$ cat src/rtl/burst_grant_pkg.sv
`default_nettype none
// ============================================================================
// Module      : burst_grant_pkg
// Description : Shared types and helpers for the burst grant arbiter.
// Revision    : 1.0 - initial release
// ============================================================================
package burst_grant_pkg;

  // Two-state burst controller encoding.
  typedef enum logic [0:0] {
    SM_IDLE   = 1'b0,
    SM_ACTIVE = 1'b1
  } state_t;

  // Decodes a burst-length field of field_w bits: zero means 2**field_w beats,
  // any other value is the beat count itself. Callers zero-extend the field
  // into the 32-bit argument and cast the result back to their own width.
  function automatic logic [31:0] decode_len(input logic [31:0] field,
                                             input int          field_w);
    return (field == 32'd0) ? (32'd1 << field_w) : field;
  endfunction

endpackage
`default_nettype wire

$ cat src/rtl/rr_arbiter.sv
`default_nettype none
// ============================================================================
// Module      : rr_arbiter
// Description : Combinational round-robin picker. Searches req starting at ptr
//               and wrapping at NUM_CH; returns a one-hot grant and its index.
// Revision    : 1.0 - initial release
// ============================================================================
module rr_arbiter #(
  parameter int NUM_CH = 4,
  parameter int IDX_W  = (NUM_CH > 1) ? $clog2(NUM_CH) : 1
) (
  input  logic [NUM_CH-1:0] req,
  input  logic [IDX_W-1:0]  ptr,
  output logic [NUM_CH-1:0] grant,
  output logic [IDX_W-1:0]  idx
);

  // First requester at or above ptr wins; the candidate index wraps without a
  // modulo so NUM_CH need not be a power of two.
  always_comb begin
    int   cand;
    logic found;
    grant = '0;
    idx   = '0;
    found = 1'b0;
    cand  = 0;
    for (int off = 0; off < NUM_CH; off++) begin
      cand = int'(ptr) + off;
      if (cand >= NUM_CH) begin
        cand = cand - NUM_CH;
      end
      if (!found && req[IDX_W'(cand)]) begin
        found               = 1'b1;
        grant[IDX_W'(cand)] = 1'b1;
        idx                 = IDX_W'(cand);
      end
    end
  end

endmodule
`default_nettype wire

$ cat src/rtl/burst_grant_arb.sv
`default_nettype none
// ============================================================================
// Module      : burst_grant_arb
// Description : Round-robin burst grant generator. Accepts one requester per
//               idle cycle and issues a burst of grant beats paced by ready.
// Revision    : 1.0 - initial release
// ============================================================================
module burst_grant_arb
  import burst_grant_pkg::*;
#(
  parameter int NUM_CH = 4,
  parameter int CNT_W  = 3
) (
  input  logic                    clk,
  input  logic                    reset,
  input  logic [NUM_CH-1:0]       req,
  input  logic [NUM_CH*CNT_W-1:0] num_grants,
  input  logic                    ready,
  output logic [NUM_CH-1:0]       gnt,
  output logic [NUM_CH-1:0]       req_ack,
  output logic                    last,
  output logic                    busy
);

  localparam int IDX_W = (NUM_CH > 1) ? $clog2(NUM_CH) : 1;
  localparam int REM_W = CNT_W + 1;   // holds 2**CNT_W beats

  state_t             state_q, state_d;
  logic [IDX_W-1:0]   owner_q, owner_d;
  logic [IDX_W-1:0]   rr_ptr_q, rr_ptr_d;
  logic [REM_W-1:0]   remaining_q, remaining_d;
  logic               first_q, first_d;

  logic [NUM_CH-1:0]  w_arb_grant;
  logic [IDX_W-1:0]   w_arb_idx;
  logic               w_any_req;
  logic [CNT_W-1:0]   w_len_field [NUM_CH];
  logic [NUM_CH-1:0]  w_owner_onehot;

  // Split the packed length bus into one field per channel.
  generate
    for (genvar gi = 0; gi < NUM_CH; gi++) begin : g_len_field
      assign w_len_field[gi] = num_grants[gi*CNT_W +: CNT_W];
    end
  endgenerate

  rr_arbiter #(
    .NUM_CH (NUM_CH),
    .IDX_W  (IDX_W)
  ) u_rr_arbiter (
    .req   (req),
    .ptr   (rr_ptr_q),
    .grant (w_arb_grant),
    .idx   (w_arb_idx)
  );

  assign w_any_req = |w_arb_grant;

  // Next-state logic: accept a winner in idle, count beats while active.
  always_comb begin
    state_d     = state_q;
    owner_d     = owner_q;
    rr_ptr_d    = rr_ptr_q;
    remaining_d = remaining_q;
    first_d     = 1'b0;
    case (state_q)
      SM_IDLE: begin
        if (w_any_req) begin
          state_d     = SM_ACTIVE;
          owner_d     = w_arb_idx;
          remaining_d = REM_W'(decode_len(32'(w_len_field[w_arb_idx]), CNT_W));
          first_d     = 1'b1;
        end
      end
      SM_ACTIVE: begin
        if (ready) begin
          if (remaining_q == REM_W'(1)) begin
            // Final beat consumed; the pointer moves past the owner so a
            // channel that keeps requesting cannot starve the others.
            state_d  = SM_IDLE;
            rr_ptr_d = (owner_q == IDX_W'(NUM_CH - 1)) ? '0 : owner_q + IDX_W'(1);
          end else begin
            remaining_d = remaining_q - REM_W'(1);
          end
        end
      end
      default: state_d = SM_IDLE;
    endcase
  end

  // State registers with synchronous reset; a reset drops any burst in flight.
  always_ff @(posedge clk) begin
    if (reset) begin
      state_q     <= SM_IDLE;
      owner_q     <= '0;
      rr_ptr_q    <= '0;
      remaining_q <= '0;
      first_q     <= 1'b0;
    end else begin
      state_q     <= state_d;
      owner_q     <= owner_d;
      rr_ptr_q    <= rr_ptr_d;
      remaining_q <= remaining_d;
      first_q     <= first_d;
    end
  end

  // Outputs are decoded purely from registers.
  assign w_owner_onehot = NUM_CH'(1) << owner_q;
  assign busy           = (state_q == SM_ACTIVE);
  assign gnt            = busy ? w_owner_onehot : '0;
  assign req_ack        = (busy && first_q) ? w_owner_onehot : '0;
  assign last           = busy && (remaining_q == REM_W'(1));

endmodule
`default_nettype wire

$ cat config.mk
export PLATFORM = asap7
export DESIGN_NAME = burst_grant_arb
export DESIGN_NICKNAME = d
export VERILOG_FILES = /design/src/rtl/burst_grant_pkg.sv /design/src/rtl/rr_arbiter.sv /design/src/rtl/burst_grant_arb.sv
export SDC_FILE = /design/constraint.sdc
export NUM_CORES = 1
export LEC_CHECK = 0
export BUFFER_PORTS_ARGS = -buffer_cell BUFx2_ASAP7_75t_R
export CORE_ASPECT_RATIO = 1.1
export CORE_MARGIN = 0.75
export CORE_UTILIZATION = 53
export CORNER = TC
export DETAILED_ROUTE_END_ITERATION = 12
export MAX_ROUTING_LAYER = M5
export PLACE_DENSITY = 0.81
export SETUP_SLACK_MARGIN = 2.0
export SLEW_MARGIN = 15
export SYNTH_ARGS = -nofsm -noshare
export SYNTH_HDL_FRONTEND = slang
export SYNTH_SLANG_ARGS = --single-unit
$ cat constraint.sdc
# times in ps, capacitances in fF
create_clock -name clk -period 370 [get_ports clk]
set_clock_uncertainty 10 [all_clocks]
set_input_delay 74 -clock clk [delete_from_list [all_inputs] [get_ports clk]]
set_output_delay 74 -clock clk [all_outputs]
set_load 1 [all_outputs]
$ cat asap7_excerpts/config.mk
# Some lines of asap7/config.mk
# The design's config.mk overrides what is set with ?=.
export DONT_USE_CELLS          = *x1p*_ASAP7* *xp*_ASAP7*
export DONT_USE_CELLS          += SDF* ICG*
export IO_PLACER_H             ?= M4
export IO_PLACER_V             ?= M5
export MIN_ROUTING_LAYER       ?= M2
export MIN_CLK_ROUTING_LAYER   ?= M4
export MAX_ROUTING_LAYER       ?= M7
$ cat asap7_excerpts/tech.lef
# Some lines of asap7/lef/asap7_tech_1x_201209.lef
LAYER M1
  TYPE ROUTING ;
  DIRECTION VERTICAL ;
  PITCH 0.036 ;
  WIDTH 0.018 ;
END M1
LAYER M2
  TYPE ROUTING ;
  DIRECTION HORIZONTAL ;
  WIDTH 0.018 ;
  PITCH 0.045 0.036 ;
END M2
LAYER M3
  TYPE ROUTING ;
  DIRECTION VERTICAL ;
  PITCH 0.036 ;
  WIDTH 0.018 ;
END M3
LAYER M4
  TYPE ROUTING ;
  DIRECTION HORIZONTAL ;
  PITCH 0.048 ;
  WIDTH 0.024 ;
END M4
LAYER M5
  TYPE ROUTING ;
  DIRECTION VERTICAL ;
  PITCH 0.048 ;
  WIDTH 0.024 ;
END M5
LAYER M6
  TYPE ROUTING ;
  DIRECTION HORIZONTAL ;
  PITCH 0.064 ;
  WIDTH 0.032 ;
END M6
LAYER M7
  TYPE ROUTING ;
  DIRECTION VERTICAL ;
  PITCH 0.064 ;
  WIDTH 0.032 ;
  TYPE ROUTING ;
  DIRECTION VERTICAL ;
END M7
# Some lines of asap7/lef/asap7sc7p5t_28_R_1x_220121a.lef
SITE asap7sc7p5t
  CLASS CORE ;
  SIZE 0.054 BY 0.270 ;
END asap7sc7p5t
$ cat asap7_excerpts/setRC.tcl
# Some lines of asap7/setRC.tcl
# kohm/um and fF/um, for estimates until the routed wires are extracted.
set_layer_rc -layer M2 -resistance 4.62311E-02 -capacitance 1.84542E-01
set_layer_rc -layer M3 -resistance 3.63251E-02 -capacitance 1.53955E-01
set_layer_rc -layer M4 -resistance 2.03083E-02 -capacitance 1.89434E-01
set_layer_rc -layer M5 -resistance 1.93005E-02 -capacitance 1.71593E-01
set_layer_rc -layer M6 -resistance 1.18619E-02 -capacitance 1.76146E-01
set_layer_rc -layer M7 -resistance 1.25311E-02 -capacitance 1.47030E-01
set_wire_rc -signal -resistance 3.23151E-02 -capacitance 1.73323E-01
set_wire_rc -clock -resistance 5.13971E-02 -capacitance 1.44549E-01
$ cat asap7_excerpts/cells.lib
/* An excerpt, not the whole library; the values are those that the flow read. It holds, for a
   selection of cell families, the type with the most instances after synthesis of the first run.
   Some cells of the worst setup path after synthesis of the first run are included. Some of that
   path's arcs have their delay table, in full. Of an arc's conditions, only those that set its
   delay on the path are kept. The other tables are samples, cut to their first index points. Units
   and nominal conditions, the same in each file, are given once. Other cells, attributes and tables
   are omitted. */
/* asap7/lib/NLDM/asap7sc7p5t_AO_RVT_TT_nldm_211120.lib.gz */
library (asap7sc7p5t_AO_RVT_TT_nldm_211120) {
  delay_model : table_lookup;
  capacitive_load_unit (1,ff);
  leakage_power_unit : "1pW";
  time_unit : "1ps";
  voltage_unit : "1V";
  input_threshold_pct_fall : 50;
  input_threshold_pct_rise : 50;
  nom_temperature : 25;
  nom_voltage : 0.7;
  output_threshold_pct_fall : 50;
  output_threshold_pct_rise : 50;
  slew_lower_threshold_pct_fall : 10;
  slew_lower_threshold_pct_rise : 10;
  slew_upper_threshold_pct_fall : 90;
  slew_upper_threshold_pct_rise : 90;
  operating_conditions (PVT_0P7V_25C) {
    process : 1;
    temperature : 25;
    voltage : 0.7;
  }
  lu_table_template (delay_template_7x7_x1) {
    variable_1 : input_net_transition;
    variable_2 : total_output_net_capacitance;
  }
  cell (AO221x2_ASAP7_75t_R) {
    area : 0.16038;
    pin (Y) {
      direction : output;
      function : "(A1 * A2) + (B1 * B2) + (C)";
      timing () {
        related_pin : "C";
        timing_sense : positive_unate;
        timing_type : combinational;
        when : "(A1 * !A2 * !B1 * !B2)";
        cell_rise (delay_template_7x7_x1) {
          index_1 ("5, 10, 20, 40, 80, 160, 320");
          index_2 ("1.44, 2.88, 5.76, 11.52, 23.04, 46.08, 92.16");
          values ( \
            "20.6989, 24.2393, 30.4424, 42.1102, 65.008, 110.613, 201.675", \
            "22.423, 25.9632, 32.172, 43.8335, 66.7384, 112.345, 203.417", \
            "25.9611, 29.4752, 35.6815, 47.3532, 70.2627, 115.892, 206.957", \
            "32.2918, 35.8479, 42.0706, 53.7421, 76.6682, 122.289, 213.351", \
            "41.3558, 45.1017, 51.4284, 63.1831, 86.0868, 131.678, 222.769", \
            "53.7082, 57.7421, 64.3464, 76.1794, 99.1215, 144.795, 235.842", \
            "69.8349, 74.5395, 81.6836, 93.5709, 116.424, 162.046, 253.362" \
          );
        }
      }
    }
    pin (A1) {
      direction : input;
      capacitance : 0.47135;
    }
    pin (A2) {
      direction : input;
      capacitance : 0.437134;
    }
    pin (B1) {
      direction : input;
      capacitance : 0.517559;
    }
    pin (B2) {
      direction : input;
      capacitance : 0.484716;
    }
    pin (C) {
      direction : input;
      capacitance : 0.481283;
    }
  }
}
/* asap7/lib/NLDM/asap7sc7p5t_INVBUF_RVT_TT_nldm_220122.lib.gz */
library (asap7sc7p5t_INVBUF_RVT_TT_nldm_211120) {
  cell (INVx1_ASAP7_75t_R) {
    area : 0.04374;
    leakage_power () {
      value : 51.1588;
    }
    pin (Y) {
      direction : output;
      function : "!A";
    }
    pin (A) {
      direction : input;
      capacitance : 0.619928;
    }
  }
}
/* asap7/lib/NLDM/asap7sc7p5t_OA_RVT_TT_nldm_211120.lib.gz */
library (asap7sc7p5t_OA_RVT_TT_nldm_211120) {
  lu_table_template (delay_template_7x7_x1) {
    variable_1 : input_net_transition;
    variable_2 : total_output_net_capacitance;
  }
  power_lut_template (power_template_7x7_x1) {
    variable_1 : input_transition_time;
    variable_2 : total_output_net_capacitance;
  }
  cell (OA211x2_ASAP7_75t_R) {
    area : 0.11664;
    leakage_power () {
      value : 158.446;
    }
    pin (Y) {
      direction : output;
      function : "(A1 * B * C) + (A2 * B * C)";
      internal_power () {
        related_pin : "C";
        when : "(!A1 * A2 * B)";
        rise_power (power_template_7x7_x1) {
          index_1 ("5, 10, 20");
          index_2 ("1.44, 2.88, 5.76");
          values ( \
            "0.182451, 0.188444, 0.196101", \
            "0.18054, 0.186668, 0.194851", \
            "0.179179, 0.184837, 0.192528" \
          );
        }
      }
    }
    pin (A1) {
      direction : input;
      capacitance : 0.488092;
    }
    pin (A2) {
      direction : input;
      capacitance : 0.516908;
    }
    pin (B) {
      direction : input;
      capacitance : 0.393812;
    }
    pin (C) {
      direction : input;
      capacitance : 0.404454;
    }
  }
  cell (OAI21x1_ASAP7_75t_R) {
    area : 0.11664;
    pin (Y) {
      direction : output;
      function : "(!A1 * !A2) + (!B)";
      timing () {
        related_pin : "A2";
        timing_sense : negative_unate;
        timing_type : combinational;
        cell_rise (delay_template_7x7_x1) {
          index_1 ("5, 10, 20, 40, 80, 160, 320");
          index_2 ("0.72, 1.44, 2.88, 5.76, 11.52, 23.04, 46.08");
          values ( \
            "10.3322, 13.1683, 18.7966, 29.9517, 52.2451, 96.7766, 185.788", \
            "11.6909, 14.5349, 20.1832, 31.3675, 53.6559, 98.1501, 187.188", \
            "14.1583, 17.2087, 22.8561, 34.0502, 56.3046, 100.952, 189.98", \
            "17.7709, 21.4119, 27.9083, 39.3948, 61.8334, 106.403, 195.057", \
            "22.9054, 27.3503, 35.5232, 49.1045, 72.5953, 117.166, 206.036", \
            "29.9966, 36.0839, 46.4939, 63.1631, 91.4179, 138.746, 228.205", \
            "40.5997, 48.6266, 61.9226, 83.4973, 119.041, 175.968, 270.975" \
          );
        }
      }
    }
    pin (A1) {
      direction : input;
      capacitance : 1.1124;
    }
    pin (A2) {
      direction : input;
      capacitance : 0.952497;
    }
    pin (B) {
      direction : input;
      capacitance : 1.25069;
    }
  }
}
/* asap7/lib/NLDM/asap7sc7p5t_SEQ_RVT_TT_nldm_220123.lib */
library (asap7sc7p5t_SEQ_RVT_TT_nldm_220123) {
  power_lut_template (passive_power_template_7x1) {
    variable_1 : input_transition_time;
  }
  cell (DFFHQNx1_ASAP7_75t_R) {
    area : 0.2916;
    leakage_power () {
      value : 229.737;
    }
    pin (QN) {
      direction : output;
      function : "IQN";
    }
    pin (CLK) {
      direction : input;
      capacitance : 0.474736;
      internal_power () {
        when : "(!D * !QN)";
        fall_power (passive_power_template_7x1) {
          index_1 ("5, 10");
          values ( \
            "0.573837, 0.570405" \
          );
        }
      }
    }
    pin (D) {
      direction : input;
      capacitance : 0.558822;
    }
    ff (IQN,IQNN) {
      clocked_on : "CLK";
      next_state : "!D";
    }
  }
}
/* asap7/lib/NLDM/asap7sc7p5t_SIMPLE_RVT_TT_nldm_211120.lib.gz */
library (asap7sc7p5t_SIMPLE_RVT_TT_nldm_211120) {
  cell (AND3x1_ASAP7_75t_R) {
    area : 0.08748;
    leakage_power () {
      value : 100.76;
    }
    pin (Y) {
      direction : output;
      function : "(A * B * C)";
    }
    pin (A) {
      direction : input;
      capacitance : 0.589755;
    }
    pin (B) {
      direction : input;
      capacitance : 0.553015;
    }
    pin (C) {
      direction : input;
      capacitance : 0.55229;
    }
  }
}
### The excerpt's cells in the synthesized netlist of the first run

Cells by type:

| cell | count | area of all instances (µm²) |
|---|---|---|
| OA211x2 | 14 | 1.633 |
| INVx1 | 13 | 0.569 |
| DFFHQNx1 | 10 | 2.916 |
| AND3x1 | 9 | 0.787 |
| OAI21x1 | 2 | 0.233 |
| AO221x2 | 1 | 0.160 |
| types not in the excerpt (25) | 61 | 7.275 |
| total | 110 | 13.574 |

### Worst setup path after synthesis of the first run, arc by arc

Ideal clock, no wire load.

| launch | value |
|---|---|
| path kind | input to register |
| arrival at the input port | 74.0 ps |

Arc by arc:

| cell | arc | edge in and out | input transition (ps) | load capacitance (fF) | arc delay (ps) | arrival at the output (ps) |
|---|---|---|---|---|---|---|
| INVx2 | A->Y | rise->fall | 0.0 | 0.94 | 3.4 | 77.4 |
| OA211x2 | C->Y | fall->fall | 3.4 | 1.20 | 35.8 | 113.2 |
| BUFx6f | A->Y | fall->fall | 14.8 | 4.05 | 20.3 | 133.5 |
| OAI21x1 | A2->Y | fall->rise | 9.4 | 7.08 | 36.3 | 169.8 |
| AO211x2 | A2->Y | rise->rise | 68.2 | 1.71 | 40.5 | 210.3 |
| AND5x1 | E->Y | rise->rise | 15.3 | 0.47 | 40.9 | 251.1 |
| AO221x2 | C->Y | rise->rise | 15.0 | 0.56 | 22.0 | 273.1 |

| at the end point | value |
|---|---|
| arrival time | 273.1 ps |
| required time | 339.7 ps |
| slack | 66.6 ps |

==> summary.txt, run 1 <==
Run status
  • Status: finished clean

Routing
  • Top routing layer in use: M5
  • DRC: 0
  • Post-route ant nets: 0
  • Final WL: 242 µm
  • Routed length on M2: 94 µm
  • Via density: about 6.1
  • Wire per inst: 1.38 µm
  • DR WL M3: ~120 µm
  • Initial drt markers: between 40 and 50
  • Via count: 1070
  • M4 WL: 15 µm
  • Detailed-router iteration count before antenna repair: 3

Power and ir drop
  • Clk pwr share: between 10% and 20%
  • Seq pwr share: roughly 39%
  • Comb power frac: between 40 and 50%
  • Total net switching power: slightly above 40 µW
  • Max VDD drop: 3.31 mV
  • Pleak: between 10 and 15 nW
  • Int Pwr: 75.0 µW
  • P per Cell Area: roughly 7000 mW/mm²
  • Sw Ratio: about a third

Floorplanning
  • Die area: about 43 µm²
  • Total I/O pin count: 29
  • Die Span Y: a little under 7 µm
  • Row count: 19
  • Die width: 6.33 µm
  • Initial Util: 55.1%
  • Core area: approximately 25 µm²

Setup path
  • Worst-path maximum fanout: 6
  • Slowest library cell on the worst path: DFFHQNx1
  • Reg2reg start: rr_ptr_q[0]$_SDFFE_PP0P_
  • Crit path buffers/inverters: 2
  • CP cell instances: INVx1, AND4x1, AND2x2, BUFx2
  • Worst Setup SP: remaining_q[0]$_SDFFE_PP0P_
  • Critical Path Sink Type: primary output
  • CP Class: reg -> out
  • CP required: between 200 and 300 ps
  • WP data arrival: about 220 ps
  • Crit-path max cell delay: roughly 72 ps
  • Crit start category: flop
  • WP depth: 4
  • R2R depth: 5
  • R2R setup slack: ~76 ps
  • CP top delay family: flip-flops
  • RR Endpoint: remaining_q[1]$_SDFFE_PP0P_
  • Critical Path End: last

Placement
  • IO Port Bufs: 28
  • Placed Cells: ~170
  • Hpwl dp: approximately 210 µm
  • Cell Area, Placed: around 16 µm²
  • Worst slack, placed: about 35 ps
  • Final GP Congestion: approximately 0.57

Synth
  • Syn Inst Count: 110
  • Cell Area, Synth: roughly 14 µm²
  • Async S/R FF share, synth: 0%
  • Flops & latches, synth: 10
  • Syn. warnings: 1
  • Syn Nets: between 100 and 150
  • Yosys cell types: 31
  • Area share of the largest cell type after synthesis: a little over a fifth
  • Area contributors post-synth: DFFHQNx1 (21%), OA211x2 (12%), AO211x2 (8.6%)
  • Post-synth top flop: DFFHQNx1
  • Area leader, netlist: DFFHQNx1
  • Mean Syn Cell Area: 0.123 µm²
  • Register area share after synthesis: around 21%

Final layout
  • Final Cell Area: ~17 µm²
  • Final core utilization: 67.3%
  • Antenna diodes: 0
  • Final Non-Filler Cells: 176
  • Fin nets: between 150 and 200
  • Share of cells above drive strength 1: a little under half
  • Area growth, synth to finish: 22.2%

CTS
  • Htree depth: 1
  • Setup Buffers After CTS: 0
  • Root Driver: BUFx2
  • Worst skew pair latency: between 30 and 40 ps
  • CTS tree: done
  • CTS sink cnt: 10
  • CTS Buffer Depth: 2
  • CTS clk-pin slew, worst paths: about 18 ps
  • Resized cells post-CTS: 0
  • Hold Buf Count CTS: 0
  • TritonCTS buffer count: 3

STA
  • Setup TNS: 0 ps
  • Final Hold Fails: 0
  • Worst slew margin: between 70% and 80%
  • Final max-slew violation count: 0
  • Final WS setup: just under 70 ps
  • RSZ-0062 raised after global routing: false
  • Slew @ Worst Pin: 80.9 ps
  • Setup violators final: 0
  • Fin crit period: roughly 300 ps
  • Crit share post-route: roughly four fifths
  • Fmax: roughly 3300 MHz

GRT
  • First-pass GRT wire length: 435 µm
  • Vias in the first global route: approximately 1100
  • All-Layer GR Usage: around a tenth
  • Largest net degree at the start of global routing: 11
  • Grt total ovfl: 0

Job
  • Max-cap violation count: 0

Min path
  • Worst hold path class: in -> reg
==> how the worst min path moves through the flow <==
stage / cells past startpoint / to / from / slack (ps)
finish: 2 / first_q$_SDFF_PP0_ / reset / 46
global route: 2 / first_q$_SDFF_PP0_ / reset / 45
CTS: 2 / first_q$_SDFF_PP0_ / reset / 46
detailed placement: 2 / remaining_q[1]$_SDFFE_PP0P_ / remaining_q[1]$_SDFFE_PP0P_ / 80
global placement: 2 / remaining_q[1]$_SDFFE_PP0P_ / remaining_q[1]$_SDFFE_PP0P_ / 79
floorplan: 1 / first_q$_SDFF_PP0_ / reset / 61
==> cells by family after synthesis <==
family | Yosys count | share of synthesized area (%)
simple gates | 40 | 28.4
xor+xnor | 3 | 3.54
flops | 10 | 21.5
compound gates | 39 | 38.8
buf+inv | 18 | 7.84
==> cells in the final DEF (no fill, tap or decap), types with 2 or more instances in the layout <==
cell type,synthesis,layout
BUFx2,2,31
OA211x2,14,14
INVx1,13,13
DFFHQNx1,10,10
AND3x1,9,9
NAND2x1,8,8
AND2x2,6,6
NOR2x1,5,5
AO21x1,5,5
AO211x2,5,5
AND4x1,3,3
AOI21x1,3,3
OR4x1,2,2
OR3x1,2,2
NAND3x1,2,2
AOI22x1,2,2
XNOR2x2,2,2
OAI21x1,2,2
AOI211x1,2,2
==> synth_stat cells (all sizes together) (3+ instances only) <==
library cell	count
AO211	5
AO21	6
AND3	9
INV	14
OA211	14
AND4	3
AND2	6
AOI21	3
BUF	4
NAND2	8
NOR2	5
DFFHQN	10
==> power groups by stage <==
stage                     sequential (mW)  clock, mW  combinational, mW
after detailed placement           0.0458          0             0.0519
final                              0.0446     0.0188             0.0519
after global routing               0.0450     0.0198             0.0548
after CTS                          0.0446     0.0187             0.0521
after floorplan                    0.0440          0             0.0447
after global placement             0.0457          0             0.0511
==> registers in the layout, indices dropped and copies added (netlist names) <==
signal,count
rr_ptr_q,2
remaining_q,4
busy,1
owner_q,2
first_q,1
==> per-layer routing <==
metal  track usage, %  vias up
M4               1.83       11
M5               2.81        0
M7                  -        -
M1                  -      463
M3               17.2       54
M6                  -        0
M2               15.4      542
==> per-stage QoR <==
stage	power, mW	hold slack, ps
final	0.115	45.7
after global routing	0.120	45.5
after CTS	0.115	45.8
after detailed placement	0.0977	80.2
after global placement	0.0967	78.8
after floorplan	0.0887	61.4
==> worst register-to-register path: cells and delay by family (launching register included) <==
family             cells  stage delay (ps)
DFF                    1               73
and+or+nand+nor        1               42
AOI/OAI and AO/OA      4              158
==> layout make-up <==
cell class | count | area, µm²
sequential | 10 | 2.92
clock buffer | 3 | 0.219
multi-input combinational | 82 | 9.59
tap | 38 | 1.11
fill | 139 | 8.06
inverter | 14 | 0.627
timing repair buffer | 29 | 2.13
(Power assumes the default switching activity.)
==> run 2, diff against run 1 <==
==> constraint.sdc (replaced) <==
# times in ps, capacitances in fF
create_clock -name clk -period 280 [get_ports clk]
set_clock_uncertainty 10 [all_clocks]
set_input_delay 56 -clock clk [delete_from_list [all_inputs] [get_ports clk]]
set_output_delay 56 -clock clk [all_outputs]
set_load 1 [all_outputs]
==> run 2 against run 1 <==
- first-iteration DRC count shrank 55%
- non-clock buffer count up 14
- count of clock-buffer cells in the layout grew 1
- die area unchanged
- routed wire length rose by 12%
==> summary.txt, run 2 (same netlist as run 1, synthesis figures left out) <==
Setup path
  • Critical Path Sink Type: flop (was primary output)
  • WP data arrival: 290 ps (was 218 ps)
  • Worst-path maximum fanout: 7 (was 6)
  • CP cell instances: OA211x2, OAI21x1, AO211x2, AND5x1, AO221x2 (was INVx1, AND4x1, AND2x2, BUFx2)
  • Crit path buffers/inverters: 0 (was 2)
  • Crit-path max cell delay: 69 ps (was 72 ps)
  • CP required: 299 ps (was 286 ps)
  • CP Class: reg -> reg (was reg -> out)
  • CP top delay family: compound AO/OA/AOI/OAI gates (was flip-flops)
  • Slowest library cell on the worst path: DFFHQNx1 (unchanged)
  • Crit start category: flop (unchanged)

Routing
  • Via density: 6.21 (was 6.08)
  • DRC: 0 (unchanged)
  • Wire per inst: 1.42 µm (was 1.38 µm)
  • Post-route ant nets: 0 (unchanged)
  • Initial drt markers: 19 (was 42)
  • Via count: 1186 (was 1070)
  • Detailed-router iteration count before antenna repair: 2 (was 3)
  • Final WL: 271 µm (was 242 µm)

CTS
  • Htree depth: 1 (unchanged)
  • CTS tree: done (unchanged)
  • Hold Buf Count CTS: 0 (unchanged)
  • Worst skew pair latency: 40 ps (was 39 ps)
  • CTS Buffer Depth: 2 (unchanged)
  • CTS clk-pin slew, worst paths: 21 ps (was 18 ps)
  • CTS sink cnt: 10 (unchanged)
  • TritonCTS buffer count: 3 (unchanged)
  • Root Driver: BUFx2 (unchanged)

Floorplanning
  • Die width: 6.33 µm (unchanged)
  • Initial Util: 55.1% (unchanged)
  • Die Span Y: 6.81 µm (unchanged)
  • Die area: 43.1 µm² (unchanged)
  • Row count: 19 (unchanged)
  • Total I/O pin count: 29 (unchanged)
  • Core area: 24.7 µm² (unchanged)

STA
  • Slew @ Worst Pin: 66.2 ps (was 80.9 ps)
  • Hold slack: 24.9 ps (was 45.7 ps)
  • Worst slew margin: 79.3% (was 74.7%)
  • Fin crit period: roughly 270 ps
  • Setup violators final: 0 (unchanged)
  • Crit share post-route: 97.0%
  • Final Hold Fails: 0 (unchanged)
  • Fmax: 3680 MHz
  • RSZ-0062 raised after global routing: true (was false)
  • Final max-slew violation count: 0 (unchanged)

Final layout
  • Final Non-Filler Cells: 191 (was 176)
  • Share of cells above drive strength 1: 55.6% (was 47.8%)
  • Top reg by flops: remaining_q (unchanged)
  • Most common cell after layout, fill and taps aside: BUFx2 (unchanged)
  • Max FFs per register: 4 (unchanged)
  • Most frequent cells in the layout: BUFx2 (31), BUFx3 (15), OA211x2 (14), INVx1 (11) (was BUFx2 (31), OA211x2 (14), INVx1 (13), DFFHQNx1 (10), AND3x1 (9))
  • Fin nets: 173 (was 159)
  • Area growth, synth to finish: 32.5% (was 22.2%)
  • Largest regs: remaining_q (4), owner_q (2), rr_ptr_q (2) (unchanged)
  • Antenna diodes: 0 (unchanged)
  • Final core utilization: 73.0% (was 67.3%)

Placement
  • Placed Cells: 184 (was 173)
  • IO Port Bufs: 28 (unchanged)
  • Hpwl dp: 220 µm (was 207 µm)
  • Final GP Congestion: 0.567 (about the same)

Min path
  • Worst hold path class: in -> reg (unchanged)

Job
  • Max-cap violation count: 0 (unchanged)

Power and ir drop
  • Pleak: 15.3 nW (was 13.1 nW)
  • Max VDD drop: 4.63 mV (was 3.31 mV)
  • P per Cell Area: 9450 mW/mm² (was 6950 mW/mm²)

GRT
  • First-pass GRT wire length: 445 µm (was 435 µm)
  • Vias in the first global route: 1146 (was 1083)
  • All-Layer GR Usage: 10.4% (was 10.1%)
  • Grt total ovfl: 0 (unchanged)
  • Largest net degree at the start of global routing: 11 (unchanged)

Run status
  • Status: finished clean (unchanged)
## run 2: changes by cell type in the layout (fill, tap and decap cells not counted), sizes merged
cell  change
BUF      +15
## run 2: area by class of cell
class / count / area (µm²)
clock buffers: 4 / 0.335
fillers: 143 / 6.66
inverters: 14 / 0.656
multi-input cells: 82 / 9.61
flip-flops and latches: 10 / 2.93
well taps: 38 / 1.11
repair buffers: 43 / 3.35
## run 2: final timing paths
| path | to | depth (start not counted) | slack, ps | startpoint |
|---|---|---|---|---|
| min reg2reg | remaining_q[1]$_SDFFE_PP0P_ | 2 | 81 | remaining_q[1]$_SDFFE_PP0P_ |
| max | remaining_q[1]$_SDFFE_PP0P_ | 5 | 8 | rr_ptr_q[1]$_SDFFE_PP0P_ |
| min | first_q$_SDFF_PP0_ | 2 | 25 | reset |
| max reg2reg | remaining_q[1]$_SDFFE_PP0P_ | 5 | 8 | rr_ptr_q[1]$_SDFFE_PP0P_ |
## run 2: layer usage
| metal | track usage [%] | wire, µm |
|---|---|---|
| M4 | 1.73 | 13 |
| M6 | - | 0 |
| M2 | 15.1 | 100 |
| M3 | 18.0 | 143 |
| M5 | 4.10 | 13 |
| M7 | - | 0 |
## run 2: what timing repair did
action | 4_1_cts | 5_1_grt
setup endpoints to repair | 3 | 7
gates cloned | 0 | 0
gates resized for setup | 1 | 3
pin swaps | 0 | 2
setup buffers | 1 | 3
## run 2: metrics by stage
step / area [µm²] / total power, mW / setup WS (ps) / TNS, ps
CTS: 17.8 / 0.169 / 2.44 / 0
global route: 18.0 / 0.177 / -0.454 / -0.454
detailed placement: 17.3 / 0.136 / -9.53 / -15.1
global placement: 17.3 / 0.135 / -5.26 / -5.58
finish: 18.0 / 0.170 / 8.45 / 0
floorplan: 13.6 / 0.117 / -6.09 / -6.09
## run 2: power breakdown
part	internal, mW	switching, mW	leakage (nW)	total, mW
sequential	0.0506	0.00699	2.30	0.0576
combinational	0.0445	0.0348	12.6	0.0793
clock	0.0175	0.0156	0.341	0.0331
total	0.113	0.0574	15.3	0.170
==> run 3, diff against run 2 <==
--- a/config.mk
+++ b/config.mk
@@ -12,7 +12,7 @@
 export CORNER = TC
 export DETAILED_ROUTE_END_ITERATION = 12
 export MAX_ROUTING_LAYER = M5
-export PLACE_DENSITY = 0.81
+export PLACE_DENSITY = 0.91
 export SETUP_SLACK_MARGIN = 2.0
 export SLEW_MARGIN = 15
 export SYNTH_ARGS = -nofsm -noshare
==> run 3 against run 2 <==
- cell area decreased by 1.6%
- non-clock buffer count fell by 3
- count of clock-buffer cells in the layout fell by 1
- power down 5.9%
- combinational power down 2.9%
- critical path type unchanged
- maximum frequency decreased by 0.68%
==> summary.txt, run 3 (same netlist as run 1, synthesis figures left out) <==
Floorplanning
  • Total I/O pin count: 29 (unchanged)
  • Initial Util: 55.1% (unchanged)
  • Die area: 43.1 µm² (unchanged)
  • Row count: 19 (unchanged)
  • Die Span Y: 6.81 µm (unchanged)
  • Core area: 24.7 µm² (unchanged)
  • Die width: 6.33 µm (unchanged)

CTS
  • Htree depth: 1 (unchanged)
  • CTS Buffer Depth: 2 (unchanged)
  • CTS clk-pin slew, worst paths: 18 ps (was 21 ps)
  • TritonCTS buffer count: 3 (unchanged)
  • Worst skew pair latency: 39 ps (was 40 ps)
  • Root Driver: BUFx2 (unchanged)
  • CTS sink cnt: 10 (unchanged)
  • CTS tree: done (unchanged)

STA
  • Final max-slew violation count: 0 (unchanged)
  • Setup TNS: 0 ps (unchanged)
  • Setup violators final: 0 (unchanged)
  • Slew @ Worst Pin: 65.7 ps (was 66.2 ps)
  • RSZ-0062 raised after global routing: false (was true)
  • Final Hold Fails: 0 (unchanged)
  • Fin crit period: 273 ps (was 272 ps)
  • Crit share post-route: 97.7% (was 97.0%)
  • Fmax: 3660 MHz (was 3680 MHz)
  • Worst slew margin: 79.5% (was 79.3%)

Routing
  • Initial drt markers: 30 (was 19)
  • DRC: 0 (unchanged)
  • Post-route ant nets: 0 (unchanged)
  • Detailed-router iteration count before antenna repair: 2 (unchanged)
  • Wire per inst: 1.45 µm (was 1.42 µm)
  • Via count: 1183 (was 1186)
  • Via density: 6.33 (was 6.21)
  • Final WL: 271 µm (unchanged)

Placement
  • Hpwl dp: 227 µm (was 220 µm)
  • Final GP Congestion: 0.585 (was 0.567)
  • IO Port Bufs: 28 (unchanged)
  • Cell Area, Placed: 17.2 µm² (was 17.3 µm²)

Setup path
  • Crit path buffers/inverters: 0 (unchanged)
  • CP top delay family: compound AO/OA/AOI/OAI gates (unchanged)
  • Critical Path Sink Type: flop (unchanged)
  • Crit start category: flop (unchanged)
  • Worst-path maximum fanout: 8 (was 7)
  • CP cell instances: AO21x2, AOI22x1, NAND3x1, NAND2x1, AND5x1, AO221x2 (was OA211x2, OAI21x1, AO211x2, AND5x1, AO221x2)
  • CP required: 297 ps (was 299 ps)
  • Slowest library cell on the worst path: DFFHQNx1 (unchanged)
  • WP data arrival: 291 ps (was 290 ps)
  • CP Class: reg -> reg (unchanged)
  • Crit-path max cell delay: 68 ps (was 69 ps)

Run status
  • Status: finished clean (unchanged)

Job
  • Max-cap violation count: 0 (unchanged)

GRT
  • Largest net degree at the start of global routing: 11 (unchanged)
  • Vias in the first global route: 1148 (was 1146)
  • Grt total ovfl: 0 (unchanged)
  • First-pass GRT wire length: 486 µm (was 445 µm)
  • All-Layer GR Usage: 11.5% (was 10.4%)

Final layout
  • Filler cells: 133 (was 143)
  • Most frequent cells in the layout: BUFx2 (31), OA211x2 (14), INVx1 (11), BUFx3 (11), AND3x1 (9) (was BUFx2 (31), BUFx3 (15), OA211x2 (14), INVx1 (11))
  • Share of cells above drive strength 1: 55.0% (was 55.6%)
  • Antenna diodes: 0 (unchanged)
  • Max FFs per register: 4 (unchanged)
  • Area growth, synth to finish: 30.4% (was 32.5%)
  • Final Cell Area: 17.7 µm² (was 18.0 µm²)
  • Largest regs: remaining_q (4), owner_q (2), rr_ptr_q (2) (unchanged)
  • Fin nets: 170 (was 173)
  • Top reg by flops: remaining_q (unchanged)
  • Most common cell after layout, fill and taps aside: BUFx2 (unchanged)

Power and ir drop
  • Max VDD drop: 3.75 mV (was 4.63 mV)
  • P per Cell Area: 9040 mW/mm² (was 9450 mW/mm²)
  • Pleak: 14.9 nW (was 15.3 nW)

Min path
  • Worst hold path class: in -> reg (unchanged)
[run 3: cell count changes in the layout (fill, tap and decap cells not counted)]
cell and change:
DFFHQNx2 +1, BUFx3 -4, BUFx6f +1, INVx2 -1, DFFHQNx1 -1, BUFx4f -1
INVx3 +1
[run 3: report_power, final]
| group | total, mW | switching (mW) | leakage [nW] | internal (mW) |
|---|---|---|---|---|
| registers | 0.0587 | 0.00771 | 2.35 | 0.0510 |
| logic | 0.0770 | 0.0342 | 12.4 | 0.0427 |
| clock network | 0.0243 | 0.0133 | 0.205 | 0.0110 |
[run 3: path summary, 6_finish.rpt]
check,start,endpoint,slack [ps],cells past startpoint
max reg2reg,rr_ptr_q[0]$_SDFFE_PP0P_,remaining_q[1]$_SDFFE_PP0P_,7,6
min reg2reg,remaining_q[1]$_SDFFE_PP0P_,remaining_q[1]$_SDFFE_PP0P_,82,2
max,rr_ptr_q[0]$_SDFFE_PP0P_,remaining_q[1]$_SDFFE_PP0P_,7,6
min,reset,first_q$_SDFF_PP0_,27,2
[run 3: final cells by class]
cell class                 instances  area [µm²]  share of cell area (%)
clock buffer                       3       0.219                    1.24
inverter                          14       0.671                    3.79
multi-input combinational         82        9.61                    54.3
sequential                        10        2.95                    16.6
tap                               38        1.11                    6.26
timing repair buffer              40        3.15                    17.8
[run 3: repair_timing]
item,CTS,global route
hold buffers,0,0
setup buffers,1,1
cloned,0,0
pin swaps,0,1
endpoints found under the setup margin,5,9
gates resized for setup,1,5
[run 3: routing by layer]
metal | GRT usage, % | routed length [µm] | vias to the layer above
M1 | - | - | 485
M2 | 16.5 | 98 | 625
M3 | 20.7 | 146 | 64
M4 | 1.25 | 18 | 9
M5 | 4.10 | 8 | 0
M6 | - | 0 | 0
M7 | - | 0 | -
[run 3: per-stage QoR]
step	total power [mW]	util, %	worst slack (ps)	hold WS (ps)	std cells
after floorplan	0.117	-	-6.09	43.4	110
after global placement	0.133	69.8	-1.21	70.1	182
after detailed placement	0.135	69.8	-6.73	71.4	182
after CTS	0.159	71.1	0.378	26.6	186
after global routing	0.167	71.8	2.35	25.7	187
final	0.160	71.8	6.58	27.0	187
